`config.mk`:
```
export PLATFORM = ihp-sg13g2
export DESIGN_NAME = prio_arbiter_rr_hold
export DESIGN_NICKNAME = d
export VERILOG_FILES = /design/src/rtl/arb_pkg.sv /design/src/rtl/rr_prio_pick.sv /design/src/rtl/prio_arbiter_rr_hold.sv
export SDC_FILE = /design/constraint.sdc
export NUM_CORES = 1
export LEC_CHECK = 0
export BUFFER_PORTS_ARGS = -buffer_cell sg13g2_buf_2
export CAP_MARGIN = 5
export CORE_AREA = 25 25 88 91
export CTS_CLUSTER_DIAMETER = 50
export DETAILED_ROUTE_END_ITERATION = 7
export DIE_AREA = 0 0 113 116
export GPL_TIMING_DRIVEN = 0
export HOLD_SLACK_MARGIN = 0.06
export PLACE_DENSITY = 0.55
export SYNTH_ARGS = -nofsm -noshare
export SYNTH_HDL_FRONTEND = slang
export SYNTH_SLANG_ARGS = --single-unit
```
`constraint.sdc`:
```
create_clock -name clk -period 1.15 [get_ports clk]
set_input_delay 0.115 -clock clk [delete_from_list [all_inputs] [get_ports clk]]
set_output_delay 0.115 -clock clk [all_outputs]
set_load 0.02 [all_outputs]
```
`src/rtl/arb_pkg.sv`:
```
// Shared types and helpers for prio_arbiter_rr_hold.
package arb_pkg;

  typedef enum logic {
    ARB_FIXED = 1'b0,
    ARB_RR    = 1'b1
  } arb_mode_e;

  typedef enum logic {
    ARB_IDLE,
    ARB_GRANT
  } arb_state_e;

  // Binary index of a one-hot vector. Only the low 'width' bits are
  // considered, and up to 32 requesters are supported. A zero vector yields
  // index 0.
  function automatic logic [4:0] onehot_to_idx(input logic [31:0] oh, input int width);
    logic [4:0] idx;
    idx = '0;
    for (int i = 0; i < 32; i++)
      if (i < width && oh[i]) idx = idx | 5'(i);
    return idx;
  endfunction

endpackage

```
`src/rtl/rr_prio_pick.sv`:
```
// Combinational MSB-first pick with a rotatable start point.
// In round-robin mode the request vector is rotated right by ptr, so
// req[ptr-1] lands on the MSB and req[ptr] on bit 0 (lowest priority).
// The pick is then rotated back. Fixed mode uses a rotation of zero.
module rr_prio_pick
  import arb_pkg::*;
#(
  parameter int SIZE  = 4,
  parameter int IDX_W = $clog2(SIZE)
) (
  input  logic [SIZE-1:0]  req,
  input  logic [IDX_W-1:0] ptr,
  input  arb_mode_e        mode,
  output logic [SIZE-1:0]  win,
  output logic [IDX_W-1:0] win_idx
);

  logic [IDX_W-1:0] rot;
  logic [SIZE-1:0]  req_rot;
  logic [SIZE-1:0]  pick_rot;

  assign rot = (mode == ARB_RR) ? ptr : '0;

  // Rotate right by rot, modulo SIZE, so that non-power-of-two sizes work.
  always_comb begin
    logic [IDX_W-1:0] j;
    req_rot = '0;
    for (int i = 0; i < SIZE; i++) begin
      j = IDX_W'((i + int'(rot)) % SIZE);
      req_rot[i] = req[j];
    end
  end

  // MSB-first pick on the rotated vector.
  always_comb begin
    logic found;
    pick_rot = '0;
    found    = 1'b0;
    for (int i = SIZE - 1; i >= 0; i--) begin
      if (!found && req_rot[i]) begin
        pick_rot[i] = 1'b1;
        found       = 1'b1;
      end
    end
  end

  // Rotate the pick back into requester order.
  always_comb begin
    logic [IDX_W-1:0] j;
    win = '0;
    for (int i = 0; i < SIZE; i++) begin
      j = IDX_W'((i + int'(rot)) % SIZE);
      win[j] = pick_rot[i];
    end
  end

  assign win_idx = IDX_W'(onehot_to_idx(32'(win), SIZE));

endmodule

```
`src/rtl/prio_arbiter_rr_hold.sv`:
```
// Registered N-way arbiter with a locked multi-beat grant.
// The mode input selects fixed MSB-first priority or round-robin with the
// same search direction. A grant is released only by ack & last. Once a
// grant is released, arbitration runs again in the same cycle, so there is
// no idle bubble between holders.
// Optional feature: define ARB_HOLD_TIMEOUT_EN to build a stall counter.
// The counter force-releases a grant after MAX_HOLD cycles without an ack,
// and timeout pulses in the cycle that the forced release takes effect.
module prio_arbiter_rr_hold
  import arb_pkg::*;
#(
  parameter int SIZE     = 4,
  parameter int IDX_W    = $clog2(SIZE),
  parameter int MAX_HOLD = 16
) (
  input  logic             clk,
  input  logic             rst,
  input  logic [SIZE-1:0]  req,
  input  logic             mode,
  input  logic             ack,
  input  logic             last,
  output logic [SIZE-1:0]  gnt,
  output logic             gnt_valid,
  output logic [IDX_W-1:0] gnt_idx,
  output logic             timeout
);

  arb_state_e       state;
  logic [IDX_W-1:0] ptr;
  logic [SIZE-1:0]  pick_gnt;
  logic [IDX_W-1:0] pick_idx;
  logic             force_rel;
  logic             arb_now;

  rr_prio_pick #(.SIZE(SIZE), .IDX_W(IDX_W)) u_pick (
    .req     (req),
    .ptr     (ptr),
    .mode    (arb_mode_e'(mode)),
    .win     (pick_gnt),
    .win_idx (pick_idx)
  );

  // Arbitrate whenever idle, and on every release of the current holder.
  assign arb_now = (state == ARB_IDLE) || (ack && last) || force_rel;

`ifdef ARB_HOLD_TIMEOUT_EN
  localparam int CNT_W = (MAX_HOLD > 2) ? $clog2(MAX_HOLD) : 1;

  logic [CNT_W-1:0] hold_cnt;

  assign force_rel = (state == ARB_GRANT) && !ack && (hold_cnt == CNT_W'(MAX_HOLD - 1));

  // Stall counter: counts grant cycles, restarts on any ack or new grant.
  always_ff @(posedge clk or posedge rst) begin
    if (rst)                 hold_cnt <= '0;
    else if (ack || arb_now) hold_cnt <= '0;
    else                     hold_cnt <= hold_cnt + 1'b1;
  end

  // Timeout flag aligned with the grant change caused by a forced release.
  always_ff @(posedge clk or posedge rst) begin
    if (rst) timeout <= 1'b0;
    else     timeout <= force_rel;
  end
`else
  logic unused_hold;
  assign unused_hold = (MAX_HOLD > 0);
  assign force_rel   = 1'b0;
  assign timeout     = 1'b0;
`endif

  // Grant FSM with registered outputs. ptr records every issued grant.
  always_ff @(posedge clk or posedge rst) begin
    if (rst) begin
      state     <= ARB_IDLE;
      gnt       <= '0;
      gnt_valid <= 1'b0;
      gnt_idx   <= '0;
      ptr       <= '0;
    end else if (arb_now) begin
      gnt       <= pick_gnt;
      gnt_valid <= |pick_gnt;
      gnt_idx   <= pick_idx;
      if (|pick_gnt) begin
        state <= ARB_GRANT;
        ptr   <= pick_idx;
      end else begin
        state <= ARB_IDLE;
      end
    end
  end

endmodule

```
==> results of run 1 <==
-- what timing repair did --
item	CTS	global route
setup buffers	7	5
pin swaps	3	10
resized for setup	7	5
setup endpoints to repair	8	8
-- how the worst max path moves through the flow --
| stage | startpoint | end | slack [ps] | cells past startpoint |
|---|---|---|---|---|
| 6_report | ptr[0]$_DFFE_PP0P_ | gnt[2]$_DFFE_PP0P_ | 10 | 6 |
| 3_3_place_gp | ptr[0]$_DFFE_PP0P_ | ptr[1]$_DFFE_PP0P_ | -60 | 6 |
| 3_5_place_dp | ptr[1]$_DFFE_PP0P_ | gnt[2]$_DFFE_PP0P_ | -240 | 8 |
| 4_1_cts | ptr[1]$_DFFE_PP0P_ | gnt[2]$_DFFE_PP0P_ | -10 | 7 |
| 2_1_floorplan | ptr[0]$_DFFE_PP0P_ | ptr[1]$_DFFE_PP0P_ | 70 | 6 |
| 5_1_grt | ptr[1]$_DFFE_PP0P_ | gnt[2]$_DFFE_PP0P_ | -100 | 7 |
-- stage by stage --
step	util	std cells	TNS, ps	power (mW)	instance area, sq um
3_3_place_gp	0.378	108	-83.3	1.28	1520
6_report	0.418	128	0	1.47	1670
3_5_place_dp	0.389	114	-1460	1.31	1560
2_1_floorplan	-	94	0	1.11	1390
5_1_grt	0.418	128	-334	1.58	1670
4_1_cts	0.405	124	-11.8	1.45	1620
-- layout make-up --
| class | count | area [sq um] | share of cell area |
|---|---|---|---|
| clock buffers | 3 | 27.2 | 0.0163 |
| tie cells | 1 | 7.26 | 0.00433 |
| multi-input cells | 75 | 822 | 0.491 |
| inverters | 4 | 21.8 | 0.0130 |
| repair buffers | 31 | 270 | 0.161 |
| clock inverters | 1 | 5.44 | 0.00325 |
| plain buffers | 4 | 76.2 | 0.0455 |
| flip-flops and latches | 9 | 445 | 0.265 |
-- cell families (layout without fill, tap and decap cells) --
logic type                Yosys count  in the layout  share of synthesized area
AOI/OAI and AO/OA                  23             23                      0.172
xor gates and xnor gates            1              1                     0.0104
buffers and inverters               9             43                      0.103
DFF                                 9              9                      0.317
muxes                               7              7                      0.106
other                               1              1                    0.00522
and+or+nand+nor                    44             44                      0.286
-- flip-flops by register name (all words and copies together) (netlist names) --
register   count
gnt_idx        2
ptr            2
gnt            4
gnt_valid      1
-- layer usage --
layer / vias to the layer above / wire [microns] / GRT usage
Metal5: - / 0 / 0
Metal4: 0 / 65 / 0
Metal3: 18 / 1300 / 0.0482
Metal2: 352 / 1500 / 0.0770
Metal1: 402 / - / -
-- report_power, final --
group / switching, mW / internal [mW] / total (mW)
logic: 0.366 / 0.336 / 0.702
clock network: 0.0678 / 0.0544 / 0.122
registers: 0.0504 / 0.600 / 0.650
total: 0.484 / 0.990 / 1.47
-- placed cells by master (no fill, tap or decap), types with 3 or more instances in the layout --
master | netlist | routed
buf_1 | 1 | 15
inv_1 | 4 | 5
nand3_1 | 3 | 3
nand2_1 | 10 | 8
nand2b_1 | 4 | 4
nor4_1 | 3 | 3
o21ai_1 | 8 | 8
and2_1 | 3 | 3
a21oi_1 | 8 | 5
mux2_1 | 6 | 6
nand2_2 | 2 | 4
or2_1 | 3 | 3
a21oi_2 | 2 | 5
dfrbpq_1 | 9 | 7
buf_2 | 1 | 20
a21o_1 | 4 | 4
nor2_1 | 7 | 7
==> metrics, run 1 <==
Buffers on Ports 14; CTS sink count 9; NumNets Final 138; GRT overflow 0; RSZ-0062 raised after global routing yes; row count 17; n_taps 0; Yosys reg bits 9; CP startpoint kind flip-flop; cts bufs inserted 3; Vias/cell around 6; initial DRC count 27; Top delay family on crit path multiplexers; synthesized instance count 94; Worst-path clk slew 60 ps; Power Dens Cells roughly 880 nW/um^2; vias in the first global route between 700 and 800; syn_area_per_cell roughly 15 sq um; synthesis-to-layout area growth 20.5%; post-synth top area share 0.317; sequential fraction of the synthesis area 0.317; DRT Pass-1 Iters 4; Reg2Reg Depth 6; Yosys cell types 29; CTS Buffer Depth 2; DR DRC count 0; Die W ~110 microns; detailed-route via count 772; CP Max Fanout 5; leading area contributor after synthesis dfrbpq_1; core area around 4000 sq um; YS warnings 1; max-slew violation count 0; Worst Setup End Kind flip-flop; initial antenna violation count 0; Die H 116 microns; IO Count 17; htree depth 1; DPL Wire Length 2270 microns; Synthesized Nets 103; n_diodes 0; critical path's largest stage delay ~250 ps; Reg-to-Reg End gnt[2]$_DFFE_PP0P_; most common cell in the netlist nand2_1; worst setup slack after layout 13.2 ps; most common flop cell mapped by yosys dfrbpq_1; Final setup viols 0; Leakage 153 nW; Slowest-stage cell, CP mux4_1; WP buf/inv 1; fin crit share 0.989; Starting Density 0.347; Clock Latency Late Sink ~160 ps; status finished clean; top post-synthesis cells by count nand2_1 (10), dfrbpq_1 (9), a21oi_1 (8), o21ai_1 (8), nor2_1 (7); r2r startpoint ptr[0]$_DFFE_PP0P_; final hold vios 0; max-fanout violation count 0; CP arrival 1180 ps; Hold Crit Class in -> async; Final ANT Viol Nets 0; Least-Margin Pin Slew about 250 ps; fmax 880 MHz; Hold WS roughly 170 ps; Synth area leaders dfrbpq_1 (32%), mux2_1 (7.8%), buf_16 (6.5%); GP Congestion approximately 0.49; layout cell share with drive strength beyond 1 0.266; CP required about 1200 ps; CP Cell Sequence nand2_2 -> mux4_1 -> buf_1 -> a21o_1 -> o21ai_1 -> mux2_1; post-layout min period ~1100 ps; first-pass GRT wire length about 4500 microns; GRT Total Usage 0.0306; final WL roughly 2900 microns; clk_skew between 3 and 4 ps; mapped cell area ~1400 sq um; r2r setup slk 10 ps; Root Driver buf_2; DIE AREA ~13000 sq um; maximum VDD drop approximately 4.1 mV; Fillers roughly 260; worst slack at placement -236 ps; CTS tree done; cts hold-fix bufs 0; Wirelength per Cell approximately 22 microns; largest net degree at the start of global routing 9; max-capacitance violation count 0; Slew HR 0.902; Crit Path Category reg -> reg
Power figures use the tool's default switching activity.
==> inputs of run 2 (changes only) <==
--- a/config.mk
+++ b/config.mk
@@ -7,13 +7,13 @@
 export LEC_CHECK = 0
 export BUFFER_PORTS_ARGS = -buffer_cell sg13g2_buf_2
 export CAP_MARGIN = 5
-export CORE_AREA = 25 25 88 91
+export CORE_MARGIN = 25
+export CORE_UTILIZATION = 30
 export CTS_CLUSTER_DIAMETER = 50
 export DETAILED_ROUTE_END_ITERATION = 7
-export DIE_AREA = 0 0 113 116
 export GPL_TIMING_DRIVEN = 0
 export HOLD_SLACK_MARGIN = 0.06
-export PLACE_DENSITY = 0.55
+export PLACE_DENSITY = 0.48
 export SYNTH_ARGS = -nofsm -noshare
 export SYNTH_HDL_FRONTEND = slang
 export SYNTH_SLANG_ARGS = --single-unit
==> run 2 against run 1 <==
Net effect: the run now ends with setup timing unresolved; clock skew rose by 2.4 ps; worst setup slack worse by 16 ps; sequential power hardly changed; core utilization decreased by 3.4 points; wire length rose by 1.4%; critical path depth grew 1; flip-flop and latch count stayed put; clock power down 4%; combinational power shrank 1%; non-clock buffer count shrank 2; register-to-register slack got worse by 20 ps; critical path type unchanged; largest power group unchanged.
==> metrics, run 2 (synthesis gave the netlist of run 1 again) <==
status finished with violations (was finished clean); violated checks setup timing; Buffers on Ports 14 (unchanged); worst setup slack after layout -3.15 ps (was 13.2 ps); Largest regs gnt: 4 flops, gnt_idx: 2 flops, ptr: 2 flops (unchanged); combinational group share of total power 0.475 (was 0.476); max-fanout violation count 0 (unchanged); Metal2 WL 1760 microns (was 1500 microns); core area 4320 sq um (was 4010 sq um); Final setup viols 1 (was 0); NumNets Final 136 (was 138); Root Driver buf_2 (unchanged); max reg flops 4 (unchanged); Least-Margin Pin Slew 256 ps (was 246 ps); row count 17 (unchanged); final WL 2900 microns (was 2860 microns); CTS sink count 9 (unchanged); cts hold-fix bufs 0 (unchanged); GP Congestion 0.470 (was 0.494); DRT Pass-1 Iters 4 (unchanged); CTS tree done (unchanged); Crit Path Category reg -> reg (unchanged); commonest non-fill, non-tap cell in the layout buf_2 (unchanged); fmax 867 MHz (was 880 MHz); clk_skew 6.26 ps (was 3.83 ps); Vias/cell 5.83 (was 6.03); CP arrival 1190 ps (was 1180 ps); critical path's largest stage delay 210 ps (was 250 ps); CP startpoint kind flip-flop (unchanged); initial antenna violation count 0 (unchanged); GRT overflow 0 (unchanged); IO Count 17 (unchanged); Starting Density 0.322 (was 0.347); Worst Setup End Kind flip-flop (unchanged); initial DRC count 76 (was 27); TNS Setup -3.15 ps (was 0 ps); Core Util, Final 0.384 (was 0.418); n_diodes 0 (unchanged); CP Cell Sequence nand2_2 -> buf_2 -> mux2_1 -> or2_1 -> a21o_1 -> o21ai_1 -> mux2_1 (was nand2_2 -> mux4_1 -> buf_1 -> a21o_1 -> o21ai_1 -> mux2_1); DR DRC count 0 (unchanged); DPL Wire Length 2310 microns (was 2270 microns); max-slew violation count 0 (unchanged); P_int 0.981 mW (was 0.990 mW); n_taps 0 (unchanged); layout cell share with drive strength beyond 1 0.270 (was 0.266); Metal3 wire length 1110 microns (was 1300 microns); DP Area 1560 sq um (unchanged); most used cell, CP mux2_1; largest net degree at the start of global routing 9 (unchanged); clock power share 0.080 (was 0.083); DIE AREA 13900 sq um (was 13100 sq um); Die W 118 microns (was 113 microns); cts bufs inserted 3 (unchanged); post-layout min period 1150 ps (was 1140 ps); Net Sw Frac 0.328 (about the same); RSZ-0062 raised after global routing yes (unchanged); Leakage 173 nW (was 153 nW); Seq pwr share 0.445 (was 0.441); GRT Total Usage 0.0290 (was 0.0306); most frequent cells in the layout buf_2 (21), buf_1 (12), nand2_1 (9) (was buf_2 (20), buf_1 (15), nand2_1 (8), o21ai_1 (8)); fin crit share 1.00 (was 0.989); vias in the first global route 733 (was 741); Reg with most FFs gnt (unchanged); NetSw 0.478 mW (was 0.484 mW); Slowest-stage cell, CP dfrbpq_2 (was mux4_1); max-capacitance violation count 0 (unchanged); final hold vios 0 (unchanged); maximum VDD drop 2.93 mV (was 4.14 mV); synthesis-to-layout area growth 19.3% (was 20.5%); Cells after DPL 114 (unchanged); r2r setup slk -3 ps (was 10 ps); detailed-route via count 734 (was 772); htree depth 1 (unchanged); Slew HR 0.898 (was 0.902); first-pass GRT wire length 4620 microns (was 4510 microns); detailed-routed wire length on Metal4 24 microns (was 65 microns); Hold Crit Class in -> async (unchanged); CP required 1190 ps (about the same); Wirelength per Cell 23.0 microns (was 22.3 microns); Worst-path clk slew 60 ps (about the same); Clock Latency Late Sink 150 ps (was 160 ps); CP Max Fanout 4 (was 5); Die H 118 microns (was 116 microns); Power Dens Cells 880 nW/um^2 (about the same); post-route cell area 1660 sq um (was 1670 sq um); Final Non-Filler Cells 126 (was 128); Final ANT Viol Nets 0 (unchanged); CTS Buffer Depth 2 (unchanged)
-- run 2: what timing repair did --
action                     CTS  global route
setup endpoints to repair    8             8
pin swaps                    4             7
resized for setup            8             4
setup buffers                5             4
-- run 2: power groups by stage --
stage | registers (mW) | clock network, mW | logic, mW
final | 0.650 | 0.117 | 0.693
after global routing | 0.659 | 0.139 | 0.769
after CTS | 0.653 | 0.122 | 0.668
after detailed placement | 0.659 | 0 | 0.650
after global placement | 0.659 | 0 | 0.632
after floorplan | 0.710 | 0 | 0.402
-- run 2: metrics by stage --
step | setup slack [ps] | power, mW | hold WS (ps)
3_5_place_dp | -226 | 1.31 | 288
2_1_floorplan | 67.4 | 1.11 | 314
3_3_place_gp | -80.3 | 1.29 | 287
6_report | -3.15 | 1.46 | 177
5_1_grt | -98.7 | 1.57 | 159
4_1_cts | 7.71 | 1.44 | 172
-- run 2: layout make-up --
cell class | count | area, sq um
tie cells | 1 | 7.26
repair buffers | 29 | 258
plain buffers | 4 | 76.2
fillers | 295 | 2660
inverters | 4 | 21.8
clock inverters | 1 | 5.44
multi-input cells | 75 | 818
clock buffers | 3 | 27.2
flip-flops and latches | 9 | 445
-- run 2: final timing paths --
path | depth (start not counted) | startpoint | endpoint
min in group clk | 5 | req[0] | gnt_valid$_DFFE_PP0P_
hold reg to reg | 2 | gnt_idx[1]$_DFFE_PP0P_ | gnt_idx[1]$_DFFE_PP0P_
setup reg to reg | 7 | ptr[0]$_DFFE_PP0P_ | gnt[0]$_DFFE_PP0P_
setup / recovery | 7 | ptr[0]$_DFFE_PP0P_ | gnt[0]$_DFFE_PP0P_
hold / removal | 2 | rst | ptr[1]$_DFFE_PP0P_
max in group asynchronous | 3 | rst | gnt[2]$_DFFE_PP0P_
-- run 2: metal layers --
metal / track usage / part of all wire / vias up
Metal5: 0 / 0 / -
Metal4: 0 / 0.0083 / 0
Metal3: 0.0406 / 0.38 / 8
Metal2: 0.0802 / 0.61 / 327
Metal1: - / - / 399
-- run 2: worst max-delay path, delay by kind of cell (launching register included) --
kind | cells | cell delay [ps]
AOI/OAI and AO/OA | 2 | 270
muxes | 2 | 280
and+or+nand+nor | 2 | 190
DFF | 1 | 210
buffers and inverters | 1 | 90
==> inputs of run 3 (changes only) <==
--- a/config.mk
+++ b/config.mk
@@ -13,7 +13,8 @@
 export DETAILED_ROUTE_END_ITERATION = 7
 export GPL_TIMING_DRIVEN = 0
 export HOLD_SLACK_MARGIN = 0.06
-export PLACE_DENSITY = 0.48
+export PLACE_DENSITY = 0.56
+export SETUP_SLACK_MARGIN = 0.05
 export SYNTH_ARGS = -nofsm -noshare
 export SYNTH_HDL_FRONTEND = slang
 export SYNTH_SLANG_ARGS = --single-unit
==> run 3 against run 2 <==
Net effect: the run now ends clean; clock skew fell by 2.5 ps; worst hold slack gained 2.8 ps; largest cell class unchanged; critical endpoint is now ptr[1]$_DFFE_PP0P_; highest routed layer unchanged; register-to-register slack about the same.
==> metrics, run 3 (synthesis gave the netlist of run 1 again) <==
detailed-route via count 744 (was 734); Root Driver buf_2 (unchanged); core area 4320 sq um (unchanged); first-pass GRT wire length 4690 microns (was 4620 microns); Final Non-Filler Cells 127 (was 126); initial antenna violation count 0 (unchanged); DR DRC count 0 (unchanged); RSZ-0062 raised after global routing yes (unchanged); Slew HR 0.901 (was 0.898); max reg flops 4 (unchanged); CP Max Fanout 6 (was 4); clk_skew 3.80 ps (was 6.26 ps); Starting Density 0.322 (unchanged); Die W 118 microns (unchanged); Die H 118 microns (unchanged); Largest regs gnt: 4 flops, gnt_idx: 2 flops, ptr: 2 flops (unchanged); DIE AREA 13900 sq um (unchanged); cts hold-fix bufs 0 (unchanged); n_taps 0 (unchanged); Final Power 1.49 mW (was 1.46 mW); IO Count 17 (unchanged); cts bufs inserted 3 (unchanged); Wirelength per Cell 23.0 microns (about the same); r2r startpoint ptr[0]$_DFFE_PP0P_ (unchanged); Sequential Area 445 sq um (unchanged); Final ANT Viol Nets 0 (unchanged); Least-Margin Pin Slew 248 ps (was 256 ps); CP required 1190 ps (about the same); CP arrival 1180 ps (was 1190 ps); initial DRC count 53 (was 76); htree depth 1 (unchanged); final WL 2920 microns (was 2900 microns); Reg with most FFs gnt (unchanged); r2r setup slk 10 ps (was -3 ps); max-fanout violation count 0 (unchanged); max-capacitance violation count 0 (unchanged); crit path from ptr[0]$_DFFE_PP0P_ (unchanged); row count 17 (unchanged); layout cell share with drive strength beyond 1 0.291 (was 0.270); Buffers on Ports 14 (unchanged); Leakage 169 nW (was 173 nW); vias in the first global route 754 (was 733); Reg-to-Reg End ptr[1]$_DFFE_PP0P_ (was gnt[0]$_DFFE_PP0P_); CP startpoint kind flip-flop (unchanged); fin crit share 0.991 (was 1.00); Worst-path clk slew 50 ps (was 60 ps); final hold vios 0 (unchanged); Reg2Reg Depth 6 (was 7); worst setup path end ptr[1]$_DFFE_PP0P_ (was gnt[0]$_DFFE_PP0P_); status finished clean (was finished with violations); Cells after DPL 114 (unchanged); DRT Pass-1 Iters 4 (unchanged); Worst Setup End Kind flip-flop (unchanged); NumNets Final 137 (was 136); Hold Crit Class in -> async (unchanged); largest net degree at the start of global routing 9 (unchanged); maximum VDD drop 4.28 mV (was 2.93 mV); fmax 877 MHz (was 867 MHz); CTS tree done (unchanged); synthesis-to-layout area growth 20.8% (was 19.3%); Final setup viols 0 (was 1); CTS sink count 9 (unchanged); post-layout min period 1140 ps (was 1150 ps); n_diodes 0 (unchanged); Power Dens Cells 885 nW/um^2 (was 880 nW/um^2); most frequent cells in the layout buf_2 (21), buf_1 (12), o21ai_1 (8) (was buf_2 (21), buf_1 (12), nand2_1 (9)); Multi-input gate area 824 sq um (was 818 sq um); Vias/cell 5.86 (was 5.83); max-slew violation count 0 (unchanged); GP Congestion 0.490 (was 0.470); DPL Wire Length 2300 microns (was 2310 microns); commonest non-fill, non-tap cell in the layout buf_2 (unchanged); CTS Buffer Depth 2 (unchanged); GRT overflow 0 (unchanged); Clock Latency Late Sink 150 ps (about the same); Fillers 303 (was 295); Crit Path Category reg -> reg (unchanged); Core Util, Final 0.389 (was 0.384); GRT Total Usage 0.0297 (was 0.0290)
==> run 3: final cells by class <==
cell class / count / share of cell area
multi-input cells: 75 / 0.491
flip-flops and latches: 9 / 0.265
repair buffers: 30 / 0.162
plain buffers: 4 / 0.0454
clock buffers: 3 / 0.0162
inverters: 4 / 0.0130
tie cells: 1 / 0.00432
clock inverters: 1 / 0.00324
==> run 3: worst min-delay path by stage <==
stage,start,end,slack [ps],cells past startpoint
detailed placement,gnt_idx[1]$_DFFE_PP0P_,gnt_idx[1]$_DFFE_PP0P_,280,2
floorplan,gnt[0]$_DFFE_PP0P_,gnt[0],310,0
finish,rst,ptr[1]$_DFFE_PP0P_,180,2
global placement,gnt_idx[1]$_DFFE_PP0P_,gnt_idx[1]$_DFFE_PP0P_,280,2
CTS,rst,ptr[1]$_DFFE_PP0P_,180,2
global route,rst,ptr[1]$_DFFE_PP0P_,180,2
==> run 3: critical path: stages, from the launching register on <==
cell and delay (ps):
dfrbpq_2 230, nand2_2 110, mux4_1 240, or3_1 100
nand3_1 100, mux2_1 140, a21o_1 110
==> run 3: report_power, final <==
| group | internal, mW | total (mW) | switching, mW |
|---|---|---|---|
| registers | 0.600 | 0.654 | 0.0542 |
| clock network | 0.0543 | 0.117 | 0.0623 |
| logic | 0.345 | 0.715 | 0.370 |
| total | 1.00 | 1.49 | 0.486 |
==> run 3: what timing repair did <==
item | CTS | global route
pin swaps | 8 | 6
setup buffers | 7 | 3
endpoints found under the setup margin | 9 | 8
resized for setup | 10 | 6
==> run 3: layer usage <==
metal | track usage | vias to the layer above | routed length, microns
Metal2 | 0.0816 | 325 | 1740
Metal3 | 0.0419 | 20 | 1100
Metal5 | 0 | - | 0
Metal4 | 0 | 0 | 82
Metal1 | - | 399 | -
==> run 3: metrics by stage <==
step / hold slack, ps / area [sq um] / TNS [ps] / setup WS [ps]
detailed placement: 281 / 1560 / -1450 / -220
floorplan: 314 / 1390 / 0 / 67.4
global placement: 283 / 1520 / -112 / -57.9
CTS: 177 / 1630 / 0 / 3.68
finish: 180 / 1680 / 0 / 10.0
global route: 179 / 1680 / -308 / -72.0
